===== config.mk =====
export PLATFORM = asap7
export DESIGN_NAME = lsu_arbiter_16b
export DESIGN_NICKNAME = d
export VERILOG_FILES = /design/src/rtl/lsu_arbiter_16b.sv
export SDC_FILE = /design/constraint.sdc
export NUM_CORES = 1
export LEC_CHECK = 0
export ABC_AREA = 1
export BUFFER_PORTS_ARGS = -buffer_cell BUFx4_ASAP7_75t_R
export CAP_MARGIN = 30
export CORE_MARGIN = 1
export CORE_UTILIZATION = 42
export CORNER = BC
export DETAILED_ROUTE_END_ITERATION = 8
export HOLD_SLACK_MARGIN = 8.0
export MAX_ROUTING_LAYER = M5
export PLACE_DENSITY = 0.84
export SETUP_SLACK_MARGIN = 15.0
export SLEW_MARGIN = 0
export SYNTH_ARGS = -nofsm -noshare
export SYNTH_HDL_FRONTEND = slang
export SYNTH_SLANG_ARGS = --single-unit

===== constraint.sdc =====
# times in ps, capacitances in fF
create_clock -name clk -period 140 [get_ports clk]
set_input_delay 0 -clock clk [delete_from_list [all_inputs] [get_ports clk]]
set_output_delay 0 -clock clk [all_outputs]
set_load 1 [all_outputs]

===== src/rtl/lsu_arbiter_16b.sv =====
// Two-port arbiter/sequencer in front of the 16-bit LSU request port.
// Data port has priority; a starvation counter guarantees fetch progress.
module lsu_arbiter_16b #(
  parameter int STARVE_LIMIT = 3
) (
  input  logic        clk,
  input  logic        a_rst,
  input  logic        p0_req,
  input  logic [15:0] p0_addr,
  input  logic        p0_width,
  output logic        p0_ack,
  output logic        p0_done,
  input  logic        p1_req,
  input  logic [15:0] p1_addr,
  input  logic        p1_wr_addr,
  input  logic [15:0] p1_data,
  input  logic        p1_width,
  input  logic        p1_cmd,
  output logic        p1_ack,
  output logic        p1_done,
  output logic [15:0] lsu_rq_addr,
  output logic        lsu_rq_wr_addr,
  output logic [15:0] lsu_rq_data,
  output logic        lsu_rq_width,
  output logic        lsu_rq_cmd,
  output logic        lsu_rq_t_id,
  output logic        lsu_rq_start,
  input  logic        lsu_rq_ack,
  input  logic        lsu_t_id,
  input  logic        mem_rdy,
  output logic        owner,
  output logic        busy
);

  // state | meaning
  // IDLE  | no transaction, grant and capture a request
  // ISSUE | rq_start asserted from hold registers until LSU accepts
  // WAIT  | waiting for mem_rdy tagged with the owner's transaction ID

  // A limit of 0 still needs a 1-bit counter; it simply never leaves 0.
  localparam int CW = (STARVE_LIMIT > 0) ? $clog2(STARVE_LIMIT + 1) : 1;
  localparam logic [CW-1:0] LIMIT = CW'(STARVE_LIMIT);

  typedef enum logic [1:0] {IDLE, ISSUE, WAIT} state_t;

  state_t        state, state_nxt;
  logic [CW-1:0] starve_cnt;
  logic          gnt0, gnt1, done_hit;
  logic [15:0]   hold_addr, hold_data;
  logic          hold_wr_addr, hold_width, hold_cmd;
  logic          owner_q, p0_done_q, p1_done_q;

  always_comb begin
    gnt1      = p1_req & (~p0_req | (starve_cnt != LIMIT));
    gnt0      = p0_req & ~gnt1;
    done_hit  = (state == WAIT) & mem_rdy & (lsu_t_id == owner_q);
    state_nxt = state;
    case (state)
      IDLE:    if (gnt0 | gnt1) state_nxt = ISSUE;
      ISSUE:   if (lsu_rq_ack)  state_nxt = WAIT;
      WAIT:    if (done_hit)    state_nxt = IDLE;
      default: state_nxt = IDLE;
    endcase
  end

  always_ff @(posedge clk or posedge a_rst) begin
    if (a_rst) state <= IDLE;
    else       state <= state_nxt;
  end

  always_ff @(posedge clk or posedge a_rst) begin
    if (a_rst) begin
      starve_cnt <= '0;
    end else if (state == IDLE) begin
      if (gnt1 && p0_req) begin
        if (starve_cnt != LIMIT) starve_cnt <= starve_cnt + CW'(1);
      end else if (gnt0 || gnt1) begin
        starve_cnt <= '0;
      end
    end
  end

  // Fetch carries no data and always reloads its address as a read.
  always_ff @(posedge clk or posedge a_rst) begin
    if (a_rst) begin
      hold_addr    <= '0;
      hold_data    <= '0;
      hold_wr_addr <= 1'b0;
      hold_width   <= 1'b0;
      hold_cmd     <= 1'b0;
      owner_q      <= 1'b0;
    end else if (state == IDLE) begin
      if (gnt1) begin
        hold_addr    <= p1_addr;
        hold_data    <= p1_data;
        hold_wr_addr <= p1_wr_addr;
        hold_width   <= p1_width;
        hold_cmd     <= p1_cmd;
        owner_q      <= 1'b1;
      end else if (gnt0) begin
        hold_addr    <= p0_addr;
        hold_data    <= '0;
        hold_wr_addr <= 1'b1;
        hold_width   <= p0_width;
        hold_cmd     <= 1'b0;
        owner_q      <= 1'b0;
      end
    end
  end

  always_ff @(posedge clk or posedge a_rst) begin
    if (a_rst) begin
      p0_done_q <= 1'b0;
      p1_done_q <= 1'b0;
    end else begin
      p0_done_q <= done_hit & ~owner_q;
      p1_done_q <= done_hit & owner_q;
    end
  end

  assign p0_ack         = (state == IDLE) & gnt0;
  assign p1_ack         = (state == IDLE) & gnt1;
  assign p0_done        = p0_done_q;
  assign p1_done        = p1_done_q;
  assign lsu_rq_addr    = hold_addr;
  assign lsu_rq_wr_addr = hold_wr_addr;
  assign lsu_rq_data    = hold_data;
  assign lsu_rq_width   = hold_width;
  assign lsu_rq_cmd     = hold_cmd;
  assign lsu_rq_t_id    = owner_q;
  assign lsu_rq_start   = (state == ISSUE);
  assign owner          = owner_q;
  assign busy           = (state != IDLE);

endmodule


# Yosys cells after proc, flatten, opt, wreduce, memory -nomap -nowiden
# Index checks and enable logic that the tools add are counted.
dict set report totals {
  reg_bits 42
  in_bits 59
  out_inout_bits 43
  word_cells 59
}
dict set report classes {
  add_sub_neg 1
  eq_ne 8
  n_mux 18
  n_bitwise 13
  n_reduce_logical 9
}
# operator count
set ops {}
lappend ops {{$mux W16} 4}
lappend ops {{$mux W2} 6}
lappend ops {{$and A1 B1 Y1} 8}
lappend ops {{$mux W1} 7}
lappend ops {{$ne A2 B2 Y1 const B} 3}
lappend ops {{$pmux W2 S3} 1}
lappend ops {{$reduce_and A3 Y1} 2}
lappend ops {{$reduce_bool A2 Y1} 3}
lappend ops {{$ne A2 B1 Y1 const B} 2}
lappend ops {{$not A1 Y1} 3}
lappend ops {{$add A2 B1 Y2 const B} 1}
lappend ops {{$eq A2 B1 Y1 const B} 1}
lappend ops {{$eq A2 B2 Y1 const B} 1}
lappend ops {{$logic_not A2 Y1} 1}
lappend ops {{$or A1 B1 Y1} 2}
lappend ops {{$reduce_and A2 Y1} 1}
lappend ops {{$eq A1 B1 Y1} 1}
lappend ops {{$logic_and A1 B1 Y1} 1}
lappend ops {{$logic_or A1 B1 Y1} 1}

# Longest topological paths before layout
# Gate-level depths: netlist (run 1).
dict set report depth {
  depth_word 8
  mapped_depth 6
  mapped_depth_nobuf 5
}

# Least setup slack after synthesis (run 1)
# Ideal clock, no wire load.
dict set report synth_timing {
  path_type {reg2reg}
  startpoint {reg state[0]}
  endpoint {reg hold_addr[10], in the netlist lsu_rq_addr[10]}
  setup_time_ps 15.3
  t_arrival_ps 149.5
  t_required_ps 124.7
  slack_ps -24.8
  path_stages_with_launch 7
  n_path_buf 1
  period_less_slack_ps 164.8
  cell_sequence {DFFASRHQNx1 -> NAND2x2 -> AOI21x1 -> INVx3 -> BUFx3 -> NAND2x1 -> OAI21x1}
}
dict set report synth_between {
  elab_chain_cells 2
}
# item line_no
set synth_lines {}
lappend synth_lines {{start: declaration} 46} ;# state_t state, state_nxt;
lappend synth_lines {{start signal: assignment} 68} ;# else state <= state_nxt;
lappend synth_lines {{$logic_not A2 Y1} 92} ;# end else if (state == IDLE) begin
lappend synth_lines {{$reduce_and A2 Y1 (no source line)} --}
lappend synth_lines {{end signal: assignment} 94} ;# hold_addr <= p1_addr;
lappend synth_lines {{end signal: assignment} 101} ;# hold_addr <= p0_addr;
lappend synth_lines {{end: declaration} 49} ;# logic [15:0] hold_addr, hold_data;
# Every way passes these cells.
# A chain may end at the register's enable or synchronous reset.

# Worst setup path after layout (run 1)
dict set report layout_timing {
  startpoint {reg state[0]}
  endpoint {reg hold_data[11], in the netlist lsu_rq_data[11]}
}
dict set report layout_between {
  elab_chain_cells 2
}
# item line_no
set layout_lines {}
lappend layout_lines {{$logic_not A2 Y1} 92}
lappend layout_lines {{$reduce_and A2 Y1 (no source line)} --}
lappend layout_lines {{end signal: assignment} 95} ;# hold_data <= p1_data;
lappend layout_lines {{end: declaration} 49}
# Every way passes these cells.

==> results of run 1 <==
how the worst max path moves through the flow:
stage               slack, ps  cells past startpoint                          end                 startpoint
global placement           -3                      5  lsu_rq_addr[14]$_DFFE_PP0P_       state[0]$_DFFE_PP0P_
floorplan                 -19                      6  lsu_rq_addr[10]$_DFFE_PP0P_       state[0]$_DFFE_PP0P_
CTS                       -21                      7    starve_cnt[1]$_DFFE_PP0P_       state[0]$_DFFE_PP0P_
finish                    -28                      7  lsu_rq_data[11]$_DFFE_PP0P_       state[0]$_DFFE_PP0P_
global route              -29                      6    starve_cnt[1]$_DFFE_PP0P_  starve_cnt[0]$_DFFE_PP0P_
detailed placement         -5                      5   lsu_rq_addr[0]$_DFFE_PP0P_       state[0]$_DFFE_PP0P_
placed cells by master (no fill, tap or decap), types with 5 or more instances in the layout:
master	netlist	final
TIEHIx1	1	42
BUFx3	4	15
AOI21x1	5	5
NAND2x2	2	6
BUFx4	0	98
AOI211x1	17	17
OAI21x1	53	53
DFFASRHQNx1	42	42
INVx1	65	61
NAND2x1	37	33
BUFx6f	1	8
BUFx2	9	183
repair_timing:
item | in CTS | in global routing
hold buffers | 102 | 75
setup buffers | 10 | 1
resized for setup | 16 | 10
pin swaps | 5 | 4
hold endpoints to repair | 82 | 25
endpoints found under the setup margin | 45 | 49
power groups by stage:
stage | registers, W | clock network [W] | logic, W
after floorplan | 0.000807 | 0 | 0.000931
after global placement | 0.000805 | 0 | 0.00145
after detailed placement | 0.000809 | 0 | 0.00147
after CTS | 0.000788 | 0.000290 | 0.00167
after global routing | 0.000802 | 0.000298 | 0.00185
final | 0.000793 | 0.000285 | 0.00178
sequential cells by signal, summed over array words and instances (netlist names):
signal          cells
lsu_rq_t_id         1
starve_cnt          2
state               2
p0_done             1
p1_done             1
lsu_rq_width        1
lsu_rq_addr        16
lsu_rq_wr_addr      1
lsu_rq_cmd          1
lsu_rq_data        16
logic make-up (layout without fill, tap and decap cells):
family	Yosys count	count (layout)
AND/OR/NAND/NOR	47	47
XOR/XNOR	1	1
flip-flops	42	42
buffers and inverters	82	379
other	1	42
AO/OA/AOI/OAI	78	78
per-stage QoR:
stage               cells  TNS [ps]  setup slack, ps  hold slack, ps   util
floorplan             292      -641            -18.8           0.672      -
global placement      459     -93.7            -3.41            18.7  0.613
detailed placement    459      -147            -5.19            19.1  0.613
CTS                   579      -750            -21.2           -24.6  0.735
global route          655     -1030            -28.6            7.92  0.813
finish                655      -948            -28.4            8.02  0.813
layer usage:
metal,vias up,track usage,share of wire
M6,0,-,0
M5,0,0.0212,0.032
M4,51,0.0414,0.10
M3,262,0.198,0.56
M1,1404,-,-
M7,-,-,0
M2,1843,0.186,0.30
layout make-up:
cell class | count | area, um2 | share of cell area
Clock buffer | 8 | 0.846 | 0.0130
Inverter | 67 | 3.05 | 0.0467
Multi-Input combinational cell | 126 | 15.3 | 0.234
Sequential cell | 42 | 15.9 | 0.244
Tap cell | 66 | 1.92 | 0.0295
Tie cell | 42 | 1.84 | 0.0281
Timing Repair Buffer | 304 | 26.5 | 0.405
worst register-to-register path, stage by stage (launching register included):
cell and delay [ps]:
DFFASRHQNx1 53, NAND2x2 16, BUFx3 16, AOI21x1 12, INVx3 16, BUFx12f 19
NAND2x1 18, OAI21x1 7
==> results.md, run 1 <==
* Status: finished, violations left
* Failing checks: setup timing
* N_diodes at 0
* Syn. warnings at 1
* RSZ-0062 raised after global routing: yes
* Total Routed Length at 1.08 mm
* # H-tree levels at 2
* Critical path's slowest cell: DFFASRHQNx1
* Cell Rows at 33
* Num ports at between 100 and 150
* Setup violators final at 43
* VDD IR max at 17.3 mV
* Largest net degree at the start of global routing at between 40 and 50
* MaxCap Viol Count at 0
* Placement Cell Area at 49.2 um2
* Fraction of layout cells with a size suffix above 1 at 0.560
* Flop pwr share at 0.277
* Register area share after synthesis at 0.458
* Yosys reg bits at 42
* Grt total ovfl at 0
* Sw power at 0.00111 W
* Global-route wire length before repair at 1.48 mm
* Hold Vio Cnt, Final at 0
* Leakage at approximately 33 nW
* Crit Path Max Fanout at 16
* Max-slew violation count at 0
* DR iter-0 viols at 53
* Xor/xnor share of the synthesized area at 0.00461
* Die width at 11.1 um
* Clk network pwr share at 0.100
* Sw frac at 0.388
* Simple-gate share of the synthesized area at 0.125
* Critical path cell sequence: NAND2x2, BUFx3, AOI21x1, INVx3, BUFx12f, NAND2x1, OAI21x1
* Vias at around 3600
* Most frequent cell after synthesis: INVx1
* Adder-Cell Fraction of Synth Area at 0
* CTS root buf: BUFx2
* R2R cell count at 7
* Fmax at 5940 MHz
* Largest family of logic cells by synthesized area: compound AO/OA/AOI/OAI gates
* Ys flop type: DFFASRHQNx1
* Compound-Gate Fraction of Synth Area at 0.289
* R2r setup slk at -28 ps
* Combinational share of power at 0.623
* M4 Wirelength at between 100 and 150 um
* Design Area, Final at 65.3 um2
* HPWL Detailed at 587 um
* Type of the tightest min-delay check: input port to async pin
* Worst reg2reg path startpoint: state[0]$_DFFE_PP0P_
* Avg Cell Area, Syn at 0.138 um2
* Worst-margin pin slew at 126 ps
* Post-synth ARST share at 1.00
* Int Power at 0.00175 W
* M2 WL at 328 um
* Total power at about 0.0029 W
* Post-synth top area share at 0.458
* Pre-Repair DR Iteration Count at 3
* GP Congestion at between 0.5 and 0.6
* DRC at 0
* Port Buf Inserts at between 100 and 150
* Synth cell types at 20
* Overall routing resource usage at 0.120
* Tmin final at 168 ps
* Crit path DAT at about 190 ps
* M3 WL at 606 um
* Cell Area, Synth at 34.8 um2
* Final Skew at 4.45 ps
* Clock latency on the worst-skew pair at 40 ps
* CTS buffer count at 5
* Relative slew slack at 0.605
* Fill count at 302
* Crit path launch type: register
* Clock transition at path regs at 29 ps
* Period utilization at 1.20
* Commonest cells in the netlist: INVx1, OAI21x1, DFFASRHQNx1
* Avg Vias per Cell at about 5.4
* Nets at around 650
* Worst setup path category: register to register
* Die height at roughly 11 um
* FF-to-FF End: lsu_rq_data[11]$_DFFE_PP0P_
* Post-Synthesis Cells at 251
* CTS Buffer Depth at 2
* Die ar. at 123 um2
* Top post-synthesis cells by area: DFFASRHQNx1, OAI21x1, NAND2x1
* Critical path endpoint category: register
* Number of global-route vias before repair at 3310
* Max stage delay on crit path at 53 ps
* Antenna Nets Post-Route at 0
* Core area at 80.4 um2
* Power Density at 43800 nW/um2
* Avg WL per Cell at approximately 1.7 um
* Critical Path RT at approximately 170 ps
* Starting Density at 0.433
* Cell family with the largest share of critical-path delay: flip-flops
* CTS tree: done
* Worst Path Buf+Inv at 3
* Area delta synth->final at 87.8%
* Worst setup margin at -28.4 ps
* Synth area leader: DFFASRHQNx1
* # clock sinks at 42
Note: power is estimated with default switching activity, not from simulation.
==> inputs of run 2 (changes only) <==
Settings changed: SETUP_SLACK_MARGIN 15.0 to 50.0.
==> run 2 against run 1 <==
Net effect: the run still ends with setup timing unresolved; register-to-register slack is essentially flat; cell area grew 9.0%; setup slack gained 0.32 ps; die area is the same; sequential share of layout area shrank 2.0 points; largest power group unchanged.
==> results.md, run 2 (synthesis results as in run 1) <==
* Largest net degree at the start of global routing at 43 (unchanged)
* Cell mode on critical path: OAI21x1
* Dpl cells at 461 (+0.44%)
* Die ar. at 123 um2 (unchanged)
* Cell family with the largest share of critical-path delay: flip-flops
* Failing checks: setup timing
* Commonest non-fill, non-tap cell in the layout: BUFx2
* Worst-margin pin slew at 117 ps (-9.44 ps)
* Critical Path RT at 166 ps (about the same)
* Critical path endpoint category: register
* Relative slew slack at 0.634 (+0.0295)
* Combinational share of power at 0.671 (+0.048)
* GP Congestion at 0.541 (-5.4%)
* Vias at 3913 (+9.9%)
* VDD IR max at 13.8 mV (-21%)
* Clock transition at path regs at 29 ps (about the same)
* Worst Path Buf+Inv at 2 (-1)
* Core occupancy in the finished layout at 0.885 (+0.0728)
* Period utilization at 1.20 (-0.00230)
* Die width at 11.1 um (unchanged)
* Die height at 11.1 um (unchanged)
* Tmin final at 168 ps (-0.323 ps)
* Core area at 80.4 um2 (unchanged)
* Fraction of layout cells with a size suffix above 1 at 0.608 (+0.0481)
* CTS tree: done
* Nets at 704 (+8.8%)
* Worst setup path category: register to register
* HPWL Detailed at 602 um (+2.6%)
* Crit path launch type: register
* Layout Cells excl Fill at 712 (+8.7%)
* Overall routing resource usage at 0.136 (+0.0164)
* Port Buf Inserts at 101 (unchanged)
* # clock sinks at 42 (unchanged)
* CTS root buf: BUFx2
* Critical path's slowest cell: DFFASRHQNx1
* CTS buffer count at 5 (unchanged)
* Clk network pwr share at 0.090 (-0.010)
* Flop pwr share at 0.240 (-0.037)
* Grt total ovfl at 0 (unchanged)
* Int Power at 0.00210 W (+20%)
* Cell Rows at 33 (unchanged)
* Final Skew at 3.27 ps (-1.18 ps)
* N_diodes at 0 (unchanged)
* RSZ-0062 raised after global routing: yes
* Worst setup margin at -28.1 ps (+0.323 ps)
* MaxCap Viol Count at 0 (unchanged)
* Crit path DAT at 194 ps (about the same)
* Status: finished, violations left
* Pre-Repair DR Iteration Count at 2 (-1)
* Max stage delay on crit path at 53 ps (about the same)
* # H-tree levels at 2 (unchanged)
* Starting Density at 0.433 (unchanged)
* Total Routed Length at 1.21 mm (+12%)
* Setup TNS at -952 ps (-4.46 ps)
* CTS Buffer Depth at 2 (unchanged)
* Hold Vio Cnt, Final at 0 (unchanged)
* Sw frac at 0.374 (-0.0141)
* Global-route wire length before repair at 1.66 mm (+12%)
* Worst reg2reg path startpoint: state[0]$_DFFE_PP0P_
* Sw power at 0.00125 W (+13%)
* Power Density at 47100 nW/um2 (+7.5%)
* Clock latency on the worst-skew pair at 40 ps (about the same)
* Final hold slack at 8.98 ps (+0.958 ps)
* Crit Path Max Fanout at 21 (+5)
* Max-slew violation count at 0 (unchanged)
* Antenna Nets Post-Route at 0 (unchanged)
* DR iter-0 viols at 89 (+68%)
* Setup violators final at 43 (unchanged)
* Type of the tightest min-delay check: input port to register
* Avg Vias per Cell at 5.50 (+1.1%)
* Worst setup path startpoint: state[0]$_DFFE_PP0P_
* Avg WL per Cell at 1.70 um (+2.6%)
* Fmax at 5950 MHz (+0.19%)
* Commonest cells after routing, fill and taps aside: BUFx2, BUFx3, BUFx4
* Leakage at 37.7 nW (+15%)
* Number of global-route vias before repair at 3538 (+6.9%)
* Area delta synth->final at 105%
* Num ports at 102 (unchanged)
* Critical path cell sequence: NAND2x2, BUFx3, AOI21x1, BUFx10, OAI21x1, OAI21x1
* Hold Path Origin: p1_data[14]
* DRC at 0 (unchanged)
run 2: final timing paths:
path / slack [ps] / to / cells past startpoint
worst max-delay path: -28 / lsu_rq_width$_DFFE_PP0P_ / 6
worst min-delay path: 9 / lsu_rq_data[14]$_DFFE_PP0P_ / 6
worst max register to register: -28 / lsu_rq_width$_DFFE_PP0P_ / 6
worst min register to register: 53 / starve_cnt[1]$_DFFE_PP0P_ / 3
max in group asynchronous: 91 / lsu_rq_addr[15]$_DFFE_PP0P_ / 5
min in group asynchronous: 12 / lsu_rq_cmd$_DFFE_PP0P_ / 5
run 2: area by class of cell:
cell class	count	area [um2]
Timing Repair Buffer	361	32.2
Sequential cell	42	15.9
Multi-Input combinational cell	126	15.2
Fill cell	249	9.21
Inverter	67	3.16
Tap cell	66	1.92
Tie cell	42	1.84
Clock buffer	7	0.831
Clock inverter	1	0.0729
run 2: power groups by stage:
stage          clock network, W  logic (W)  registers [W]
6_report               0.000300    0.00225       0.000803
4_1_cts                0.000303    0.00198       0.000789
3_3_place_gp                  0    0.00147       0.000804
3_5_place_dp                  0    0.00149       0.000807
5_1_grt                0.000314    0.00233       0.000812
2_1_floorplan                 0   0.000937       0.000808
run 2: tightest hold or removal path, stage by stage:
cell,delay (ps)
BUFx2,10
BUFx4,17
BUFx2,13
INVx1,5
BUFx2,12
OAI21x1,6
run 2: layer usage:
| metal | track usage | wire length [um] | vias up |
|---|---|---|---|
| M2 | 0.191 | 349 | 2063 |
| M5 | 0.0280 | 59 | 0 |
| M1 | - | - | 1518 |
| M4 | 0.0325 | 101 | 71 |
| M3 | 0.250 | 696 | 261 |
| M6 | - | 0 | 0 |
| M7 | - | 0 | - |
run 2: stage by stage:
stage	setup slack [ps]	power, W	instance area, um2
final	-28.1	0.00335	71.1
after CTS	-21.0	0.00307	63.3
after detailed placement	-5.16	0.00230	49.4
after global routing	-31.1	0.00346	71.1
after global placement	-2.69	0.00228	49.4
after floorplan	-18.8	0.00174	37.1
run 2: what timing repair did:
action                                  4_1_cts  5_1_grt
endpoints found under the hold margin        81       29
gates cloned                                  0        1
setup buffers                                42       19
pin swaps                                     6        5
endpoints found under the setup margin       85       85
hold buffers                                103       78
gates resized for setup                      65       18
==> inputs of run 3 (changes only) <==
Settings changed: CORE_UTILIZATION 42 to 46, CTS_BUF_LIST from default to BUFx16f_ASAP7_75t_R, PLACE_DENSITY 0.84 to 0.89.
==> run 3 against run 2 <==
Net effect: the run still ends with setup timing unresolved; combinational power increased by 4%; maximum frequency decreased by 0.72%; first-iteration DRC count decreased by 10%; critical path depth increased by 1; total power increased by 10%; sequential power increased by 2.9%; clock skew decreased by 1.7 ps; core utilization increased by 4.6 points; routed wire length increased by 21%; via count increased by 1.2%; critical path type unchanged; largest cell class unchanged; largest power group unchanged.
==> results.md, run 3 (synthesis results as in run 1) <==
* Status: finished, violations left
* Failing checks: setup timing
* RSZ-0062 raised after global routing: yes
* Die ar. at 114 um2 (-7.2%)
* Final Skew at 1.55 ps (-1.71 ps)
* Antenna Nets Post-Route at 0 (unchanged)
* VDD IR max at 16.4 mV (+19%)
* Hold path depth at 5 (-1)
* Area delta synth->final at 93.8%
* Num ports at 102 (unchanged)
* Fmax at 5910 MHz (-0.72%)
* Avg WL per Cell at 2.29 um (+35%)
* CTS root buf: BUFx16f
* Critical path cell sequence: NAND2x2, BUFx3, AOI21x1, INVx3, BUFx12f, NAND2x1, OAI21x1
* CTS buffer count at 5 (unchanged)
* Type of the tightest min-delay check: input port to register
* FF-to-FF End: lsu_rq_addr[13]$_DFFE_PP0P_
* MaxCap Viol Count at 0 (unchanged)
* Core occupancy in the finished layout at 0.932 (+0.0463)
* Avg Vias per Cell at 6.21 (+13%)
* Power Density at 54800 nW/um2 (+16%)
* Hold Vio Cnt, Final at 0 (unchanged)
* R2r setup slk at -29 ps (about the same)
* Critical path endpoint category: register
* DRC at 0 (unchanged)
* DR iter-0 viols at 80 (-10%)
* Critical path's slowest cell: DFFASRHQNx1
* Number of global-route vias before repair at 3762 (+6.3%)
* Die height at 10.7 um (-3.6%)
* Worst-margin pin slew at 108 ps (-8.66 ps)
* Commonest non-fill, non-tap cell in the layout: BUFx2
* Layout Cells excl Fill at 638 (-10%)
* Global-route wire length before repair at 1.88 mm (+13%)
* Vias at 3959 (+1.2%)
* Clock latency on the worst-skew pair at 33 ps (-7 ps)
* Period utilization at 1.21 (+0.00869)
* Placement Cell Area at 49.6 um2 (+0.29%)
* Setup violators final at 41 (-4.7%)
* Worst reg2reg path startpoint: state[1]$_DFFE_PP0P_
* Nets at 634 (-9.9%)
* CTS tree: done
* Fill count at 176 (-29%)
* Setup TNS at -1010 ps (-57.7 ps)
* Crit path launch type: register
* Cell Rows at 31 (-6.1%)
* Crit path DAT at 187 ps (-7 ps)
* Relative slew slack at 0.662 (+0.0271)
* Pre-Repair DR Iteration Count at 4 (+2)
* Tmin final at 169 ps (+1.22 ps)
* Max stage delay on crit path at 48 ps (-5 ps)
* # clock sinks at 42 (unchanged)
* Total Routed Length at 1.46 mm (+21%)
* Largest net degree at the start of global routing at 43 (unchanged)
* N_diodes at 0 (unchanged)
* CTS Buffer Depth at 2 (unchanged)
* Fraction of layout cells with a size suffix above 1 at 0.573 (-0.0354)
* Crit Path Max Fanout at 12 (-43%)
* Worst setup path category: register to register
* # H-tree levels at 2 (unchanged)
* R2R cell count at 7 (+1)
* Max-slew violation count at 0 (unchanged)
* Die width at 10.7 um (-3.6%)
* Dpl cells at 460 (-0.22%)
* Hold Path Origin: p1_data[12]
* GP Congestion at 0.549 (+1.4%)
* Port Buf Inserts at 101 (unchanged)
* Worst setup margin at -29.3 ps (-1.22 ps)
* Core area at 72.3 um2 (-10%)
* Leakage at 36.5 nW (-3.4%)
* Design Area, Final at 67.4 um2 (-5.3%)
* Starting Density at 0.481 (+0.0481)
* Hold path endpoint: lsu_rq_data[12]$_DFFE_PP0P_
* Commonest cells after routing, fill and taps aside: BUFx2, BUFx4, BUFx3
* Overall routing resource usage at 0.176 (+0.0400)
* Clock transition at path regs at 10 ps (-19 ps)
* Grt total ovfl at 0 (unchanged)
* Critical Path RT at 158 ps (-8 ps)
* HPWL Detailed at 625 um (+3.9%)
* Final hold slack at 7.57 ps (-1.41 ps)
-- run 3: changes by cell type in the layout (fill, tap and decap cells not counted), sizes merged --
cell | previous run | this run
BUF | 368 | 296
INV | 68 | 70
-- run 3: timing repair --
action,CTS,global route
hold buffers,103,15
cloned,1,2
resized for setup,66,30
setup endpoints to repair,85,85
hold endpoints to repair,75,16
pin swaps,3,5
setup buffers,43,6
-- run 3: worst max-delay path by stage --
| stage | start | end | slack (ps) | depth (start not counted) |
|---|---|---|---|---|
| 2_1_floorplan | state[0]$_DFFE_PP0P_ | lsu_rq_addr[10]$_DFFE_PP0P_ | -19 | 6 |
| 4_1_cts | state[0]$_DFFE_PP0P_ | lsu_rq_addr[1]$_DFFE_PP0P_ | -19 | 7 |
| 5_1_grt | state[1]$_DFFE_PP0P_ | lsu_rq_addr[13]$_DFFE_PP0P_ | -32 | 7 |
| 6_report | state[1]$_DFFE_PP0P_ | lsu_rq_addr[13]$_DFFE_PP0P_ | -29 | 7 |
| 3_3_place_gp | state[0]$_DFFE_PP0P_ | lsu_rq_data[13]$_DFFE_PP0P_ | -4 | 6 |
| 3_5_place_dp | state[1]$_DFFE_PP0P_ | lsu_rq_addr[15]$_DFFE_PP0P_ | -6 | 6 |
-- run 3: layout make-up --
type	count	area [um2]	area share
repair buffers	291	27.3	0.405
clock inverters	3	0.204	0.00303
clock buffers	5	1.60	0.0238
flip-flops and latches	42	15.9	0.236
multi-input cells	126	15.5	0.230
inverters	67	3.21	0.0476
well taps	62	1.81	0.0268
tie cells	42	1.84	0.0273
-- run 3: power by group --
part | switching, W | total [W] | internal [W]
Clock | 0.000201 | 0.000536 | 0.000334
Combinational | 0.00110 | 0.00233 | 0.00123
Sequential | 0.000104 | 0.000826 | 0.000722
-- run 3: critical path, delay by kind of cell (launching register included) --
| kind | cells | cell delay, ps |
|---|---|---|
| DFF | 1 | 48 |
| buffers and inverters | 3 | 53 |
| and+or+nand+nor | 2 | 26 |
| AOI/OAI and AO/OA | 2 | 21 |
-- run 3: routing by layer --
layer  wire [um]  global-route usage  part of all wire  vias to the layer above
M5           102              0.0529             0.070                        0
M7             0                   -                 0                        -
M2           384               0.231              0.26                     2094
M3           808               0.331              0.55                      390
M1             -                   -                 -                     1378
M6             0                   -                 0                        0
M4           166              0.0335              0.11                       97
-- run 3: metrics by stage --
stage	total power [W]	setup slack [ps]
floorplan	0.00174	-18.8
global placement	0.00230	-3.87
detailed placement	0.00232	-6.22
CTS	0.00338	-19.5
global route	0.00376	-32.2
finish	0.00369	-29.3
